Note: the PDK is modified. The flow below ran on IHP SG13G2 with a modified .lib file, in which the cells' delays, pin capacitances and power were randomly rescaled. The results are therefore not those of the original IHP SG13G2. The other PDK files (.lef, .gds, wire RC) are unchanged.

[config.mk]
export PLATFORM = ihp-sg13g2
export DESIGN_NAME = tdm_channel_mux
export DESIGN_NICKNAME = d
export VERILOG_FILES = /design/src/rtl/tdm_pkg.sv /design/src/rtl/tdm_slot_timer.sv /design/src/rtl/tdm_channel_mux.sv
export SDC_FILE = /design/constraint.sdc
export NUM_CORES = 1
export LEC_CHECK = 0
export ABC_CLOCK_PERIOD_IN_PS = 800
export BUFFER_PORTS_ARGS = -buffer_cell sg13g2_buf_4
export CAP_MARGIN = 10
export CORE_ASPECT_RATIO = 0.7
export CORE_UTILIZATION = 44
export CTS_BUF_LIST = sg13g2_buf_2 sg13g2_buf_4 sg13g2_buf_8
export DETAILED_ROUTE_END_ITERATION = 12
export LIB_FILES = /design/modified/sg13g2_stdcell_typ_1p20V_25C.lib
export PLACE_DENSITY = 0.78
export SLEW_MARGIN = 25
export SYNTH_ARGS = -nofsm -noshare
export SYNTH_HDL_FRONTEND = slang
export SYNTH_HIERARCHICAL = 1
export SYNTH_SLANG_ARGS = --single-unit
export TNS_END_PERCENT = 10
[constraint.sdc]
create_clock -name clk -period 0.8 [get_ports clk]
set_input_delay 0 -clock clk [delete_from_list [all_inputs] [get_ports clk]]
set_output_delay 0 -clock clk [all_outputs]
set_load 0.005 [all_outputs]
[src/rtl/tdm_pkg.sv]
// rtl/tdm_pkg.sv - shared constants and width helper for the TDM channel mux
package tdm_pkg;

  localparam int TIMER_W      = 16;
  localparam int MAX_NCH      = 16;
  localparam int MAX_SLOT_LEN = 256;

  // Index width that stays at least one bit wide for a single-entry range.
  function automatic int slot_idx_w(input int n);
    return (n > 1) ? $clog2(n) : 1;
  endfunction

endpackage

[src/rtl/tdm_slot_timer.sv]
// rtl/tdm_slot_timer.sv - free-running timer, slot cycle counter and slot index
// Optional frame_cnt output when TDM_FRAME_CNT_EN is defined.
module tdm_slot_timer
  import tdm_pkg::*;
#(
  parameter int NCH      = 2,
  parameter int SLOT_LEN = 1
) (
  input  logic                        clk,
  input  logic                        rst_n,
  input  logic                        en,
  output logic [TIMER_W-1:0]          timer,
`ifdef TDM_FRAME_CNT_EN
  output logic [15:0]                 frame_cnt,
`endif
  output logic [slot_idx_w(NCH)-1:0]  slot
);

  localparam int SW = slot_idx_w(NCH);
  localparam int CW = slot_idx_w(SLOT_LEN);

  logic [CW-1:0] slot_cnt;
  logic          last_cnt;
  logic          last_slot;

  assign last_cnt  = (slot_cnt == CW'(SLOT_LEN - 1));
  assign last_slot = (slot == SW'(NCH - 1));

  always_ff @(posedge clk or negedge rst_n) begin
    if (!rst_n) begin
      timer    <= '0;
      slot_cnt <= '0;
      slot     <= '0;
    end else if (en) begin
      timer <= timer + 1'b1;
      if (last_cnt) begin
        slot_cnt <= '0;
        slot     <= last_slot ? '0 : slot + 1'b1;
      end else begin
        slot_cnt <= slot_cnt + 1'b1;
      end
    end
  end

`ifdef TDM_FRAME_CNT_EN
  // A frame completes on the edge where the last slot hands back to slot 0.
  always_ff @(posedge clk or negedge rst_n) begin
    if (!rst_n) begin
      frame_cnt <= '0;
    end else if (en && last_cnt && last_slot) begin
      frame_cnt <= frame_cnt + 1'b1;
    end
  end
`endif

endmodule

[src/rtl/tdm_channel_mux.sv]
// rtl/tdm_channel_mux.sv - time-division channel mux with registered output
// Optional frame_cnt output when TDM_FRAME_CNT_EN is defined.
module tdm_channel_mux
  import tdm_pkg::*;
#(
  parameter int W        = 16,
  parameter int NCH      = 2,
  parameter int SLOT_LEN = 1
) (
  input  logic                        clk,
  input  logic                        rst_n,
  input  logic                        en,
  input  logic [NCH*W-1:0]            in_data,
  input  logic [NCH-1:0]              in_valid,
  output logic [NCH-1:0]              in_ack,
  output logic [W-1:0]                out_data,
  output logic                        out_valid,
  output logic [slot_idx_w(NCH)-1:0]  out_ch,
`ifdef TDM_FRAME_CNT_EN
  output logic [15:0]                 frame_cnt,
`endif
  output logic [TIMER_W-1:0]          timer
);

  localparam int SW = slot_idx_w(NCH);

  logic [SW-1:0] slot;
  logic          sel_valid;

  tdm_slot_timer #(
    .NCH      (NCH),
    .SLOT_LEN (SLOT_LEN)
  ) u_slot_timer (
    .clk       (clk),
    .rst_n     (rst_n),
    .en        (en),
    .timer     (timer),
`ifdef TDM_FRAME_CNT_EN
    .frame_cnt (frame_cnt),
`endif
    .slot      (slot)
  );

  assign sel_valid = in_valid[slot];

  // rst_n gates the strobe so no channel is consumed while held in reset.
  always_comb begin
    in_ack = '0;
    if (rst_n && en && sel_valid) begin
      in_ack[slot] = 1'b1;
    end
  end

  always_ff @(posedge clk or negedge rst_n) begin
    if (!rst_n) begin
      out_data  <= '0;
      out_valid <= 1'b0;
      out_ch    <= '0;
    end else if (en) begin
      out_ch    <= slot;
      out_valid <= sel_valid;
      out_data  <= sel_valid ? in_data[slot*W +: W] : '0;
    end
  end

endmodule

[ihp-sg13g2_excerpts/config.mk]
# Some lines of ihp-sg13g2/config.mk
# The design's config.mk overrides what is set with ?=.
export DONT_USE_CELLS += \
sg13g2_lgcp_1 \
sg13g2_sighold \
sg13g2_slgcp_1 \
sg13g2_dfrbp_2
export IO_PLACER_V ?= Metal2
export IO_PLACER_H ?= Metal3
export CORE_MARGIN ?= 17.5
export PLACE_DENSITY ?= 0.65
export MIN_ROUTING_LAYER    ?= Metal2
export MAX_ROUTING_LAYER    ?= Metal5
[ihp-sg13g2_excerpts/tech.lef]
# Some lines of ihp-sg13g2/lef/sg13g2_tech.lef
LAYER Metal2
  TYPE ROUTING ;
  DIRECTION VERTICAL ;
  PITCH 0.48 ;
  WIDTH 0.20 ;
END Metal2
LAYER Metal3
  TYPE ROUTING ;
  DIRECTION HORIZONTAL ;
  PITCH 0.42 ;
  WIDTH 0.20 ;
END Metal3
LAYER Metal4
  TYPE ROUTING ;
  DIRECTION VERTICAL ;
  PITCH 0.48 ;
  WIDTH 0.20 ;
END Metal4
LAYER Metal5
  TYPE ROUTING ;
  DIRECTION HORIZONTAL ;
  PITCH 0.42 ;
  WIDTH 0.20 ;
END Metal5
# Some lines of ihp-sg13g2/lef/sg13g2_stdcell.lef
SITE CoreSite
  CLASS CORE ;
  SIZE 0.48 BY 3.78 ;
END CoreSite
[ihp-sg13g2_excerpts/setRC.tcl]
# Some lines of ihp-sg13g2/setRC.tcl
# Resistance in kohm and capacitance in pF, per um of wire. Final timing uses extracted values instead.
set_layer_rc -layer Metal2 -resistance 2.53519E-03 -capacitance 1.69121E-04
set_layer_rc -layer Metal3 -resistance 1.54329E-03 -capacitance 1.82832E-04
set_layer_rc -layer Metal4 -resistance 6.31424E-04 -capacitance 1.66454E-04
set_layer_rc -layer Metal5 -resistance 6.84051E-04 -capacitance 8.57431E-05
set_wire_rc -signal -resistance 2.07259E-03 -capacitance 1.73072E-04
set_wire_rc -clock -resistance 2.48603E-03 -capacitance 1.44812E-04
[ihp-sg13g2_excerpts/modified/cells.lib]
/* Modified .lib (not the original IHP SG13G2 values) */
/* Excerpt of the modified library that the flow read. Cells: for some kinds of gate, the type with
   the most instances after synthesis of the first run. It also covers part of the worst setup path
   after synthesis of the first run. Delay tables are given for some arcs of that path, cut to the
   rows and columns near its slews and loads. Where several tables fit an arc's edges, the slowest
   sets its delay; tables that set no delay on this path are left out. The other tables are samples,
   cut to their first index points. Everything else is left out. */
/* /design/modified/sg13g2_stdcell_typ_1p20V_25C.lib (modified) */
library (sg13g2_stdcell_typ_1p20V_25C) {
  delay_model : table_lookup;
  capacitive_load_unit (1,pf);
  leakage_power_unit : "1pW";
  time_unit : "1ns";
  voltage_unit : "1V";
  nom_voltage : 1.2;
  power_lut_template (POWER_7x7ds1) {
    variable_1 : input_transition_time;
    variable_2 : total_output_net_capacitance;
  }
  lu_table_template (TIMING_DELAY_7x7ds1) {
    variable_1 : input_net_transition;
    variable_2 : total_output_net_capacitance;
  }
  power_lut_template (passive_POWER_7x1ds1) {
    variable_1 : input_transition_time;
  }
  cell (sg13g2_a22oi_1) {
    area : 10.8486;
    cell_leakage_power : 136.088;
    pin (Y) {
      direction : "output";
      function : "!((A1*A2)+(B1*B2))";
      timing () {
        related_pin : "A1";
        timing_sense : negative_unate;
        timing_type : combinational;
        cell_rise (TIMING_DELAY_7x7ds1) {
          index_1 ("0.0186, 0.0966, 0.174");
          index_2 ("0.001, 0.0234");
          values ( \
            "0.0340674, 0.116897", \
            "0.0516776, 0.137879", \
            "0.0621498, 0.155345" \
          );
        }
      }
      internal_power () {
        related_pin : "B2";
        rise_power (POWER_7x7ds1) {
          index_1 ("0.0186, 0.0966, 0.174");
          index_2 ("0.001, 0.0234, 0.039");
          values ( \
            "0.00383108, 0.00419284, 0.00417538", \
            "0.00343903, 0.00385808, 0.00394752", \
            "0.00351662, 0.00382934, 0.0038167" \
          );
        }
      }
    }
    pin (A1) {
      direction : "input";
      capacitance : 0.00263807;
    }
    pin (A2) {
      direction : "input";
      capacitance : 0.00263134;
    }
    pin (B1) {
      direction : "input";
      capacitance : 0.00258219;
    }
    pin (B2) {
      direction : "input";
      capacitance : 0.00256308;
    }
  }
  cell (sg13g2_and3_1) {
    area : 12.7008;
    cell_leakage_power : 143.729;
    pin (X) {
      direction : "output";
      function : "(A*B*C)";
      timing () {
        related_pin : "A";
        timing_sense : positive_unate;
        timing_type : combinational;
        cell_rise (TIMING_DELAY_7x7ds1) {
          index_1 ("0.0186, 0.0966");
          index_2 ("0.001, 0.0234, 0.039");
          values ( \
            "0.0575363, 0.105925, 0.134061", \
            "0.077888, 0.126604, 0.154924" \
          );
        }
      }
    }
    pin (A) {
      direction : "input";
      capacitance : 0.00225679;
    }
    pin (B) {
      direction : "input";
      capacitance : 0.00223782;
    }
    pin (C) {
      direction : "input";
      capacitance : 0.00224501;
    }
  }
  cell (sg13g2_buf_8) {
    area : 23.5872;
    cell_leakage_power : 1122.16;
    pin (X) {
      direction : "output";
      function : "A";
      timing () {
        related_pin : "A";
        timing_sense : positive_unate;
        timing_type : combinational;
        cell_rise (TIMING_DELAY_7x7ds1) {
          index_1 ("0.0186, 0.0966");
          index_2 ("0.001, 0.1872");
          values ( \
            "0.0541943, 0.12485", \
            "0.0908681, 0.162664" \
          );
        }
      }
    }
    pin (A) {
      direction : "input";
      capacitance : 0.00736657;
    }
  }
  cell (sg13g2_dfrbpq_1) {
    area : 48.9888;
    cell_leakage_power : 903.613;
    pin (Q) {
      direction : "output";
      function : "IQ";
      timing () {
        related_pin : "CLK";
        timing_sense : non_unate;
        timing_type : rising_edge;
        cell_rise (TIMING_DELAY_7x7ds1) {
          index_1 ("0.0186, 0.0966");
          index_2 ("0.001, 0.0234");
          values ( \
            "0.0969134, 0.137365", \
            "0.120207, 0.161015" \
          );
        }
      }
    }
    pin (CLK) {
      direction : "input";
      capacitance : 0.00326822;
      internal_power () {
        rise_power (passive_POWER_7x1ds1) {
          index_1 ("0.0186, 0.0966, 0.174");
          values ( \
            "0.0115991, 0.0111935, 0.0112212" \
          );
        }
      }
    }
    pin (D) {
      direction : "input";
      capacitance : 0.00167515;
    }
    pin (RESET_B) {
      direction : "input";
      capacitance : 0.00600226;
    }
    ff (IQ,IQN) {
      clear : "RESET_B'";
      clocked_on : "CLK";
      next_state : "D";
    }
  }
  cell (sg13g2_inv_1) {
    area : 5.4432;
    cell_leakage_power : 71.1936;
    pin (Y) {
      direction : "output";
      function : "!(A)";
      timing () {
        related_pin : "A";
        timing_sense : negative_unate;
        timing_type : combinational;
        cell_rise (TIMING_DELAY_7x7ds1) {
          index_1 ("0.0186, 0.0966");
          index_2 ("0.001, 0.0234");
          values ( \
            "0.0119275, 0.0492402", \
            "0.0231034, 0.0738798" \
          );
        }
      }
    }
    pin (A) {
      direction : "input";
      capacitance : 0.00252336;
    }
  }
  cell (sg13g2_mux2_1) {
    area : 18.144;
    cell_leakage_power : 367.045;
    pin (X) {
      direction : "output";
      function : "(!S*A0)+(S*A1)";
      timing () {
        related_pin : "A0";
        timing_sense : positive_unate;
        timing_type : combinational;
        cell_rise (TIMING_DELAY_7x7ds1) {
          index_1 ("0.0186, 0.0966");
          index_2 ("0.001, 0.0234");
          values ( \
            "0.0738744, 0.139909", \
            "0.107082, 0.173428" \
          );
        }
      }
    }
    pin (A0) {
      direction : "input";
      capacitance : 0.00344788;
    }
    pin (A1) {
      direction : "input";
      capacitance : 0.00357692;
    }
    pin (S) {
      direction : "input";
      capacitance : 0.00626238;
    }
  }
  cell (sg13g2_nand3_1) {
    area : 9.072;
    cell_leakage_power : 91.544;
    pin (Y) {
      direction : "output";
      function : "!(A*B*C)";
    }
    pin (A) {
      direction : "input";
      capacitance : 0.00267819;
    }
    pin (B) {
      direction : "input";
      capacitance : 0.00279883;
    }
    pin (C) {
      direction : "input";
      capacitance : 0.00277063;
    }
  }
  cell (sg13g2_nand4_1) {
    area : 10.8864;
    pin (Y) {
      direction : "output";
      function : "!(A*B*C*D)";
      timing () {
        related_pin : "C";
        timing_sense : negative_unate;
        timing_type : combinational;
        cell_fall (TIMING_DELAY_7x7ds1) {
          index_1 ("0.0186, 0.0966");
          index_2 ("0.001, 0.0234");
          values ( \
            "0.0443462, 0.143984", \
            "0.0587104, 0.160777" \
          );
        }
      }
      timing () {
        related_pin : "D";
        timing_sense : negative_unate;
        timing_type : combinational;
        cell_fall (TIMING_DELAY_7x7ds1) {
          index_1 ("0.0186, 0.0966, 0.174");
          index_2 ("0.001, 0.0234");
          values ( \
            "0.0464555, 0.146098", \
            "0.0609246, 0.162392", \
            "0.07084, 0.175524" \
          );
        }
      }
    }
    pin (A) {
      direction : "input";
      capacitance : 0.00267006;
    }
    pin (B) {
      direction : "input";
      capacitance : 0.00279962;
    }
    pin (C) {
      direction : "input";
      capacitance : 0.00281704;
    }
    pin (D) {
      direction : "input";
      capacitance : 0.00278939;
    }
  }
  cell (sg13g2_nor2_1) {
    area : 7.2576;
    cell_leakage_power : 129.361;
    pin (Y) {
      direction : "output";
      function : "!(A+B)";
    }
    pin (A) {
      direction : "input";
      capacitance : 0.00340556;
    }
    pin (B) {
      direction : "input";
      capacitance : 0.00326935;
    }
  }
  cell (sg13g2_nor3_2) {
    area : 16.3296;
    pin (Y) {
      direction : "output";
      function : "!(A+B+C)";
      timing () {
        related_pin : "A";
        timing_sense : negative_unate;
        timing_type : combinational;
        cell_rise (TIMING_DELAY_7x7ds1) {
          index_1 ("0.0966, 0.174");
          index_2 ("0.001, 0.0468");
          values ( \
            "0.0550364, 0.175085", \
            "0.0636695, 0.187693" \
          );
        }
      }
    }
    pin (A) {
      direction : "input";
      capacitance : 0.00645085;
    }
    pin (B) {
      direction : "input";
      capacitance : 0.00644202;
    }
    pin (C) {
      direction : "input";
      capacitance : 0.00624047;
    }
  }
  cell (sg13g2_o21ai_1) {
    area : 9.072;
    cell_leakage_power : 197.558;
    pin (Y) {
      direction : "output";
      function : "!((A1+A2)*B1)";
      timing () {
        related_pin : "A1";
        timing_sense : negative_unate;
        timing_type : combinational;
        cell_rise (TIMING_DELAY_7x7ds1) {
          index_1 ("0.0186, 0.0966, 0.174");
          index_2 ("0.001, 0.0234");
          values ( \
            "0.0427786, 0.143121", \
            "0.0610229, 0.16386", \
            "0.0728858, 0.18161" \
          );
        }
      }
    }
    pin (A1) {
      direction : "input";
      capacitance : 0.00411329;
    }
    pin (A2) {
      direction : "input";
      capacitance : 0.00407553;
    }
    pin (B1) {
      direction : "input";
      capacitance : 0.00391575;
    }
  }
  cell (sg13g2_xnor2_1) {
    area : 14.5152;
    cell_leakage_power : 333.052;
    pin (Y) {
      direction : "output";
      function : "!(A^B)";
      timing () {
        related_pin : "B";
        timing_sense : positive_unate;
        timing_type : combinational;
        when : "A";
        cell_fall (TIMING_DELAY_7x7ds1) {
          index_1 ("0.0186, 0.0966");
          index_2 ("0.001, 0.0234");
          values ( \
            "0.0676235, 0.153399", \
            "0.0977205, 0.185764" \
          );
        }
      }
      internal_power () {
        related_pin : "B";
        rise_power (POWER_7x7ds1) {
          index_1 ("0.0186, 0.0966, 0.174");
          index_2 ("0.001, 0.0234");
          values ( \
            "0.0103411, 0.0102981", \
            "0.00990271, 0.0101077", \
            "0.00990996, 0.0101258" \
          );
        }
      }
    }
    pin (A) {
      direction : "input";
      capacitance : 0.00483474;
    }
    pin (B) {
      direction : "input";
      capacitance : 0.00437595;
    }
  }
}
# results with the modified .lib
* After elaboration in Yosys (flattened, before gate mapping)
Index checks and enable logic that the tools add are counted.
W data, S select, Z words.
** Cells by class
- Muxes and demuxes :: 8
- Bitwise gates (word level) :: 1
- Reduce and logical (&&, ||, !) cells :: 4
- Shifts and indexed selects :: 1
- $add $sub $neg :: 3
- Magnitude comparators :: 2
** Operators with widths (count)
- $shiftx A32 B6 Y16 :: 1
- $add A16 B1 Y16 const B :: 1
- $mux W16 :: 1
- $mux W1 :: 5
- $logic_and A1 B1 Y1 :: 3
- $add A1 B1 Y1 const B :: 2
- $lt A1 B2 Y1 const B :: 1
- $mux W2 :: 1
- $reduce_and A2 Y1 :: 1
- $demux W1 S1 :: 1
- $ge A1 B1 Y1 const B :: 1
- $not A1 Y1 :: 1
** Word-level totals
- Input port bits :: 37
- Register bits after elaboration :: 36
- Logic and storage cells :: 25
- Output and inout port bits :: 36

* Longest topological paths before layout
Gate-level depths: netlist of the first run.
- Depth after elaboration :: 5
- Gate-level depth with buffers :: 6
- Depth with buffers taken out :: 4

* Modules after synthesis
The synthesis of the first run kept the hierarchy.
** Modules (own cells, without submodules)
- tdm_channel_mux :: cells an instance 81, area each 1507.2 sq um, times used 1
- tdm_slot_timer :: cells an instance 55, area each 1273.7 sq um, times used 1

* Worst setup path after synthesis of the first run
No wires, ideal clock.
- Path kind :: reg-to-reg
- From :: register u_slot_timer.timer[2]
- To :: register u_slot_timer.timer[14]
- Clock period less this slack :: 0.563 ns
- Cell stages (with the launch flop) :: 5
- Slack :: 0.237 ns
- Data arrival time :: 0.487 ns
- Path through :: dfrbpq_1 > nand4_1 > nor3_2 > nand4_1 > xnor2_1
** Between the ends
- Cells in the longest elaborated chain, start to end :: 1
** RTL lines
- start, declared :: line tdm_slot_timer.sv:12 : output logic [TIMER_W-1:0] timer,
- start signal, assigned :: line tdm_slot_timer.sv:35 : timer <= timer + 1'b1;
- $add A16 B1 Y16 :: line tdm_slot_timer.sv:35
Every way passes these cells.
A chain may end at the register's enable or synchronous reset.

* Final worst setup path of the first run
- From :: register u_slot_timer.slot
- To :: register out_data[10]
** Between the ends
- Cells in the longest elaborated chain, start to end :: 3
- Elaborated cells on any way between the ends :: 4
- Classes of those cells :: shift: 1; mux: 3
** RTL lines
- start, declared :: line tdm_slot_timer.sv:16 : output logic [slot_idx_w(NCH)-1:0] slot
- start signal, assigned :: line tdm_slot_timer.sv:38 : slot <= last_slot ? '0 : slot + 1'b1;
- branches (longest 2 deep; another with $shiftx A32 B6 Y16)
- $mux W16 * :: line tdm_channel_mux.sv:62 : out_data <= sel_valid ? in_data[slot*W +: W] : '0;
- end signal, assigned :: line tdm_channel_mux.sv:62
- end, declared :: line tdm_channel_mux.sv:16 : output logic [W-1:0] out_data,
Every way passes the cells marked *. The select of a mux whose other input is x is not followed.

* Use of the excerpt's cells after synthesis of the first run
** Instances and area
- dfrbpq_1 :: count 35, area of all instances 1714.6 sq um
- inv_1 :: count 18, area of all instances 98.0 sq um
- a22oi_1 :: count 16, area of all instances 173.6 sq um
- o21ai_1 :: count 16, area of all instances 145.2 sq um
- xnor2_1 :: count 13, area of all instances 188.7 sq um
- nand3_1 :: count 7, area of all instances 63.5 sq um
- nand4_1 :: count 4, area of all instances 43.5 sq um
- and3_1 :: count 3, area of all instances 38.1 sq um
- nor2_1 :: count 3, area of all instances 21.8 sq um
- buf_8 :: count 2, area of all instances 47.2 sq um
- mux2_1 :: count 1, area of all instances 18.1 sq um
- nor3_2 :: count 1, area of all instances 16.3 sq um
- types not in the excerpt (9) :: count 17, area of all instances 212.3 sq um
- all cells :: count 136, area of all instances 2780.9 sq um

* Slew, load and delay along the worst setup path after synthesis of the first run
No wires, ideal clock.
** Launch
- Path kind :: reg-to-reg
- Launch clock arrival :: 0.0000 ns
** Arcs
- dfrbpq_1 :: arc CLK to Q, transitions rise to rise, slew at the input 0.0000 ns, load capacitance 0.0154 pF, cell delay 0.1172 ns, arrival at the output 0.1172 ns
- nand4_1 :: arc C to Y, transitions rise to fall, slew at the input 0.0448 ns, load capacitance 0.0143 pF, cell delay 0.1089 ns, arrival at the output 0.2261 ns
- nor3_2 :: arc A to Y, transitions fall to rise, slew at the input 0.1072 ns, load capacitance 0.0189 pF, cell delay 0.1034 ns, arrival at the output 0.3295 ns
- nand4_1 :: arc D to Y, transitions rise to fall, slew at the input 0.0908 ns, load capacitance 0.0044 pF, cell delay 0.0750 ns, arrival at the output 0.4046 ns
- xnor2_1 :: arc B to Y, transitions fall to fall, slew at the input 0.0513 ns, load capacitance 0.0017 pF, cell delay 0.0829 ns, arrival at the output 0.4875 ns
** At the end point
- Data arrival time :: 0.4875 ns
- Data required time :: 0.7245 ns
- Slack :: 0.2370 ns

# results with the modified .lib
==> summary.md, run 1 <==
| Metric | Value |
|---|---|
| Reg clk slew, reported paths | 0.04 ns |
| Final setup vio count | 0 |
| RSZ-0062 raised after global routing | no |
| Die height | slightly above 100 µm |
| Slowest library cell on the worst path | dlygate4sd3_1 |
| Worst r2r dst | out_data[10] |
| Average cell area after synthesis | slightly above 20 µm² |
| Yosys top cell area share | 61.7% |
| CP Data Required Time | ~0.94 ns |
| Die area | about 13000 µm² |
| Core Area | 6080 µm² |
| Overall Global Routing Usage | around 8% |
| Pwr dens | 1270 nW/µm² |
| Layout cell share with drive strength beyond 1 | a little over a third |
| Power consumption | 5.90 mW |
| GR Overflow Total | 0 |
| Routed wire per std cell | roughly 27 µm |
| Post-route setup slack | ~0.044 ns |
| Startpoint Class | register |
| Area Growth Syn to Fin | 66.6% |
| Vias in the first global route | around 1500 |
| Fin Clk Skew | roughly 0.0025 ns |
| Worst-skew pair later-pin latency | approximately 0.21 ns |
| Drt drc | 0 |
| Crit path DAT | approximately 0.90 ns |
| HP Class | in2reg |
| Router iterations before antenna repair | 4 |
| Tap cells | 0 |
| Final nets | about 300 |
| I/O Pins | between 70 and 80 |
| CTS Sinks | 35 |
| Crit-path leading delay family | buffers and inverters |
| Antenna viol nets, final | 0 |
| Post-synthesis cell area | between 2000 and 3000 µm² |
| Initial Utilization | approximately 46% |
| First-pass GRT wire length | 11.2 mm |
| Max-fanout violation count | 0 |
| Total CTS buffers | 9 |
| Max incr delay on CP | 0.37 ns |
| Routed WL | just over 7 mm |
| CP cell instances | and3_2, a22oi_1, o21ai_1, dlygate4sd3_1 |
| First DRT Iteration DRCs | 50 |
| Core Rows | 17 |
| Slew @ Worst Pin | roughly 0.25 ns |
| Worst slew margin | between 90% and 100% |
| Initial antenna violation count | 0 |
| Yosys top cell by area | dfrbpq_1 |
| Hold Crit Depth | 3 |
| Max-cap violations | 0 |
| Final hold viol count | 0 |
| Vias per inst | around 5.5 |
| CP startpoint | u_slot_timer/slot |
| Unique masters post-synth | 21 |
| Max IR drop VDD | approximately 0.0092 V |
| Top post-synthesis cells by area | dfrbpq_1 62%, xnor2_1 6.8%, a22oi_1 6.2% |
| Critical-path maximum fanout | 6 |
| Antenna diodes | 0 |
| Largest net degree at the start of global routing | 9 |
| Setup TNS | 0 ns |
| Post-Place Worst Slack | 0.148 ns |
| Minimum clock period after layout | between 0.7 and 0.8 ns |
| DP Wirelength | roughly 5 mm |
| Final hold slack | between 0.0002 and 0.00025 ns |
| Type of element capturing the critical path | register |
| Register bit total from synthesis | 35 |
| Via count | ~1500 |
| Worst Setup EP | out_data[10] |
| Cells after Synth | 136 |
| R2R Setup Slk | 0.04 ns |
| CP bufs+invs | 1 |
| Port Buffer Count | 72 |
| H-tree depth | 3 |
| Yosys warns | 4 |
| Slew Limit Fails | 0 |
| Critical setup path kind | reg2reg |
| Die W | approximately 130 µm |
| GPL Wtd Cong | between 0.5 and 0.6 |
| Root Buffer | buf_4 |
| Fin crit share | between 90% and 100% |
| Synth Net Count | approximately 170 |
| F_max | between 1000 and 1500 MHz |
| Status | finished clean |
| Leakage dissipation | 229 nW |
| Ys flop type | dfrbpq_1 |
| Sequential fraction of the synthesis area | 61.7% |
| Clock buffer depth | 2 |
| CTS tree | built |
| Reg-to-Reg Start | u_slot_timer/slot |
| Crit path depth | 4 |
| Worst r2r path cells | 4 |
-- Yosys cell counts (3+ instances only) --
cell      instances
nand4_1           4
inv_1            18
nand2_1           4
nor2_1            3
o21ai_1          16
nand3_1           7
and3_1            3
xor2_1            4
dfrbpq_1         35
a22oi_1          16
xnor2_1          13
-- power by group --
| part | switching [mW] | internal [mW] |
|---|---|---|
| logic | 0.429 | 0.981 |
| registers | 0.241 | 3.12 |
| clock network | 0.436 | 0.693 |
-- worst min-delay path: stages --
cell     delay, ns
buf_4         0.07
nand4_1       0.06
xnor2_1       0.06
-- layout by cell type, fill, tap and decap left out --
cell type / n
and4_1: 1
xnor2_1: 13
a21oi_1: 2
inv_1: 18
nor3_2: 1
nand2_2: 1
and3_1: 2
nor2_1: 3
nor2b_2: 1
and2_1: 1
mux2_1: 1
a22oi_1: 16
nand3_1: 7
dfrbpq_1: 32
o21ai_1: 16
buf_1: 14
and3_2: 1
dfrbpq_2: 3
nand2_1: 4
dlygate4sd3_1: 37
xor2_1: 4
nand4_1: 4
buf_4: 86
-- timing repair --
item	in CTS	in global routing
setup buffers	0	1
endpoints found under the setup margin	0	5
gates resized for setup	0	5
endpoints found under the hold margin	21	0
hold buffers	38	0
-- per-layer routing --
layer	up-vias	track usage [%]	wire length (µm)
Metal1	757	-	-
Metal5	-	0	0
Metal3	23	10.9	2920
Metal2	683	21.9	4110
Metal4	0	0.107	140
-- final cells by class --
cell class	count	area, µm²
Timing Repair Buffer	123	1750
Inverter	18	98.0
Fill cell	253	1440
Multi-Input combinational cell	78	862
Sequential cell	35	1720
Clock buffer	14	203
-- worst min-delay path by stage --
stage,startpoint,slack (ns),end
after global placement,in_data[13],0.13,out_data[13]
after floorplan,rst_n,0.04,in_ack[0]
final,en,0.0002,u_slot_timer/timer[3]
after detailed placement,in_data[10],0.13,out_data[10]
after CTS,en,-0.03,out_data[5]
after global routing,en,0.0005,u_slot_timer/timer[3]
-- logic make-up (layout without fill, tap and decap cells) --
family	Yosys count	in the layout	share of synthesized area (%)
DFF	35	35	61.7
muxes	1	1	0.652
and+or+nand+nor	26	26	9.20
xor gates and xnor gates	17	17	8.87
AOI/OAI and AO/OA	34	34	12.1
buffers and inverters	23	155	7.50
-- registers in the layout, summed over array words and instances (netlist names) --
signal	cells
out_ch	1
out_data	16
out_valid	1
u_slot_timer/slot	1
u_slot_timer/timer	16
-- through the flow --
step / std cells / util (%) / area [µm²]
finish: 268 / 76.3 / 4630
global route: 268 / 76.3 / 4630
CTS: 268 / 76.3 / 4630
detailed placement: 216 / 62.7 / 3810
global placement: 216 / 62.7 / 3810
floorplan: 136 / - / 2780
No activity file was read; power rests on OpenSTA's default activity.
==> run 2, diff against run 1 <==
--- a/config.mk
+++ b/config.mk
@@ -6,7 +6,7 @@
 export NUM_CORES = 1
 export LEC_CHECK = 0
 export ABC_CLOCK_PERIOD_IN_PS = 800
-export BUFFER_PORTS_ARGS = -buffer_cell sg13g2_buf_4
+export BUFFER_PORTS_ARGS = -buffer_cell sg13g2_buf_2
 export CAP_MARGIN = 10
 export CORE_ASPECT_RATIO = 0.7
 export CORE_UTILIZATION = 44
# results with the modified .lib
==> run 2 against run 1 <==
Critical endpoint is now u_slot_timer/timer[14]. Sequential power down 1%. Register-to-register slack improved by 0.03 ns. Fmax up 1.6%. Highest routed layer unchanged.
==> summary.md, run 2 (synthesis results as in run 1) <==
| Metric | Value |
|---|---|
| Max IR drop VDD | roughly 0.014 V |
| CP bufs+invs | 2 |
| GPL Wtd Cong | 0.564 |
| P_sw | around 1.1 mW |
| Most common library cell in the layout ignoring fill and taps | buf_2 |
| Most frequent CP cell | nand4_1 |
| Startpoint Class | input port |
| Reg clk slew, reported paths | about 0.040 ns |
| Core Rows | 17 |
| Sw frac | 19.4% |
| Port Buffer Count | approximately 70 |
| Clock buffer depth | 2 |
| Final setup vio count | 0 |
| I/O Pins | 73 |
| Tap cells | 0 |
| RSZ-0062 raised after global routing | no |
| Routed wire per std cell | 26.7 µm |
| Final hold viol count | 0 |
| DP Wirelength | approximately 4.8 mm |
| Leakage dissipation | around 250 nW |
| Slew @ Worst Pin | 0.220 ns |
| Type of element capturing the critical path | register |
| Final nets | between 300 and 400 |
| Combinational power share | between 10% and 20% |
| Fillcell total | roughly 290 |
| Internal | roughly 4.4 mW |
| Post-Layout Cell Count | between 200 and 300 |
| Hold buffers post-CTS | 37 |
| Drt drc | 0 |
| Most frequent cells in the layout | 73 x buf_2, 37 x dlygate4sd3_1, 35 x dfrbpq_1 |
| Fin crit share | between 90% and 100% |
| Metal4 wire length | about 120 µm |
| CTS Sinks | 35 |
| Crit path depth | 6 |
| Root Buffer | buf_4 |
| H-tree depth | 3 |
| Overall Global Routing Usage | 7.65% |
| Crit path DAT | approximately 0.88 ns |
| Total CTS buffers | 9 |
| Routed WL | 7.16 mm |
| First-pass GRT wire length | 10.9 mm |
| Antenna viol nets, final | 0 |
| Die height | 102 µm |
| Worst r2r dst | out_valid |
| CP startpoint | en |
| Pwr dens | approximately 1300 nW/µm² |
| Setup TNS | 0 ns |
| Router iterations before antenna repair | 4 |
| First DRT Iteration DRCs | about 70 |
| CP cell instances | buf_2, dlygate4sd3_1, nand4_1, nor3_2, nand4_1, xnor2_1 |
| Slew Limit Fails | 0 |
| Die W | between 100 and 150 µm |
| Via count | 1464 |
| Status | finished clean |
| R2R Setup Slk | around 0.07 ns |
| CP Data Required Time | 0.94 ns |
| HP Class | in2reg |
| Core Area | roughly 6100 µm² |
| Worst r2r path cells | 4 |
| F_max | about 1300 MHz |
| Fin Clk Skew | 0.00310 ns |
| Die area | approximately 13000 µm² |
| Worst slew margin | approximately 91% |
| CTS tree | built |
| Critical setup path kind | in2reg |
| Max-fanout violation count | 0 |
| Crit-path leading delay family | buffers and inverters |
| Sequential Power Share | 60.2% |
| Register area | ~1700 µm² |
| Minimum clock period after layout | 0.743 ns |
| Reg-to-Reg Start | u_slot_timer/slot |
| Multi-input logic area | 858 µm² |
| Wl on Metal2 | 4.11 mm |
| Area Growth Syn to Fin | 52.8% |
| Max incr delay on CP | 0.36 ns |
| Initial antenna violation count | 0 |
| Vias in the first global route | 1511 |
| Initial Utilization | 45.8% |
| WL Metal3 | between 2 and 3 mm |
| GR Overflow Total | 0 |
| Vias per inst | roughly 5.5 |
| Largest net degree at the start of global routing | 9 |
| Worst Setup EP | u_slot_timer/timer[14] |
| Clk pwr share | between 20 and 25% |
| Antenna diodes | 0 |
| Layout cell share with drive strength beyond 1 | between 30% and 40% |
| Biggest regs | out_data (16), u_slot_timer/timer (16) |
| Placed cells | roughly 220 |
| Max-cap violations | 0 |
| Worst-skew pair later-pin latency | between 0.2 and 0.25 ns |
| Slowest library cell on the worst path | dlygate4sd3_1 |
| Critical-path maximum fanout | 6 |
[run 2: cell count changes in the layout (fill, tap and decap cells not counted), moves of 2 or more]
cell / change
buf_2: +73
dfrbpq_2: -3
dfrbpq_1: +3
buf_4: -72
buf_1: -2
[run 2: repair_timing]
action / in CTS / in global routing
endpoints found under the hold margin: 20 / 6
setup buffers: 0 / 0
endpoints found under the setup margin: 0 / 3
gates resized for setup: 0 / 2
[run 2: power groups by stage]
| stage | logic (mW) | registers (mW) | clock network, mW |
|---|---|---|---|
| finish | 1.07 | 3.32 | 1.13 |
| global route | 1.15 | 3.36 | 1.23 |
| CTS | 1.05 | 3.31 | 1.15 |
| detailed placement | 0.904 | 3.34 | 0 |
| global placement | 0.893 | 3.32 | 0 |
| floorplan | 0.429 | 3.31 | 0 |
[run 2: area by class of cell]
type                    instances  area share (%)
clock buffers                  14            4.78
inverters                      18            2.30
multi-input cells              78            20.2
flip-flops and latches         35            40.3
repair buffers                123            32.4
[run 2: worst min-delay path by stage]
stage                   endpoint  cells past startpoint        start
floorplan              in_ack[0]                      1        rst_n
global placement    out_data[14]                      3  in_data[14]
detailed placement   out_data[5]                      3   in_data[5]
CTS                  out_data[0]                      4  in_valid[0]
global route         out_data[0]                      4  in_valid[0]
finish               out_data[0]                      4  in_valid[0]
[run 2: worst reg2reg max path: stages (launching register included)]
cell and delay [ns]:
dfrbpq_1 0.14, nor2b_1 0.08, a21oi_1 0.03, dlygate4sd3_1 0.37, a21oi_1 0.05
[run 2: stage by stage]
step | hold WS, ns | worst slack, ns | util [%] | total power, mW | instance area, µm²
after floorplan | 0.0398 | 0.237 | - | 3.74 | 2780
after global placement | 0.127 | 0.179 | 56.4 | 4.21 | 3430
after detailed placement | 0.129 | 0.135 | 56.4 | 4.25 | 3430
after CTS | 0.00178 | 0.0129 | 69.7 | 5.51 | 4240
after global routing | -0.00935 | 0.00339 | 70.0 | 5.75 | 4250
final | 0.00731 | 0.0567 | 70.0 | 5.52 | 4250
[run 2: routing by layer]
layer,share of wire (%),global-route usage (%),up-vias
Metal1,-,-,760
Metal2,57,21.0,678
Metal3,41,11.0,26
Metal4,1.7,0,0
Metal5,0,0,-
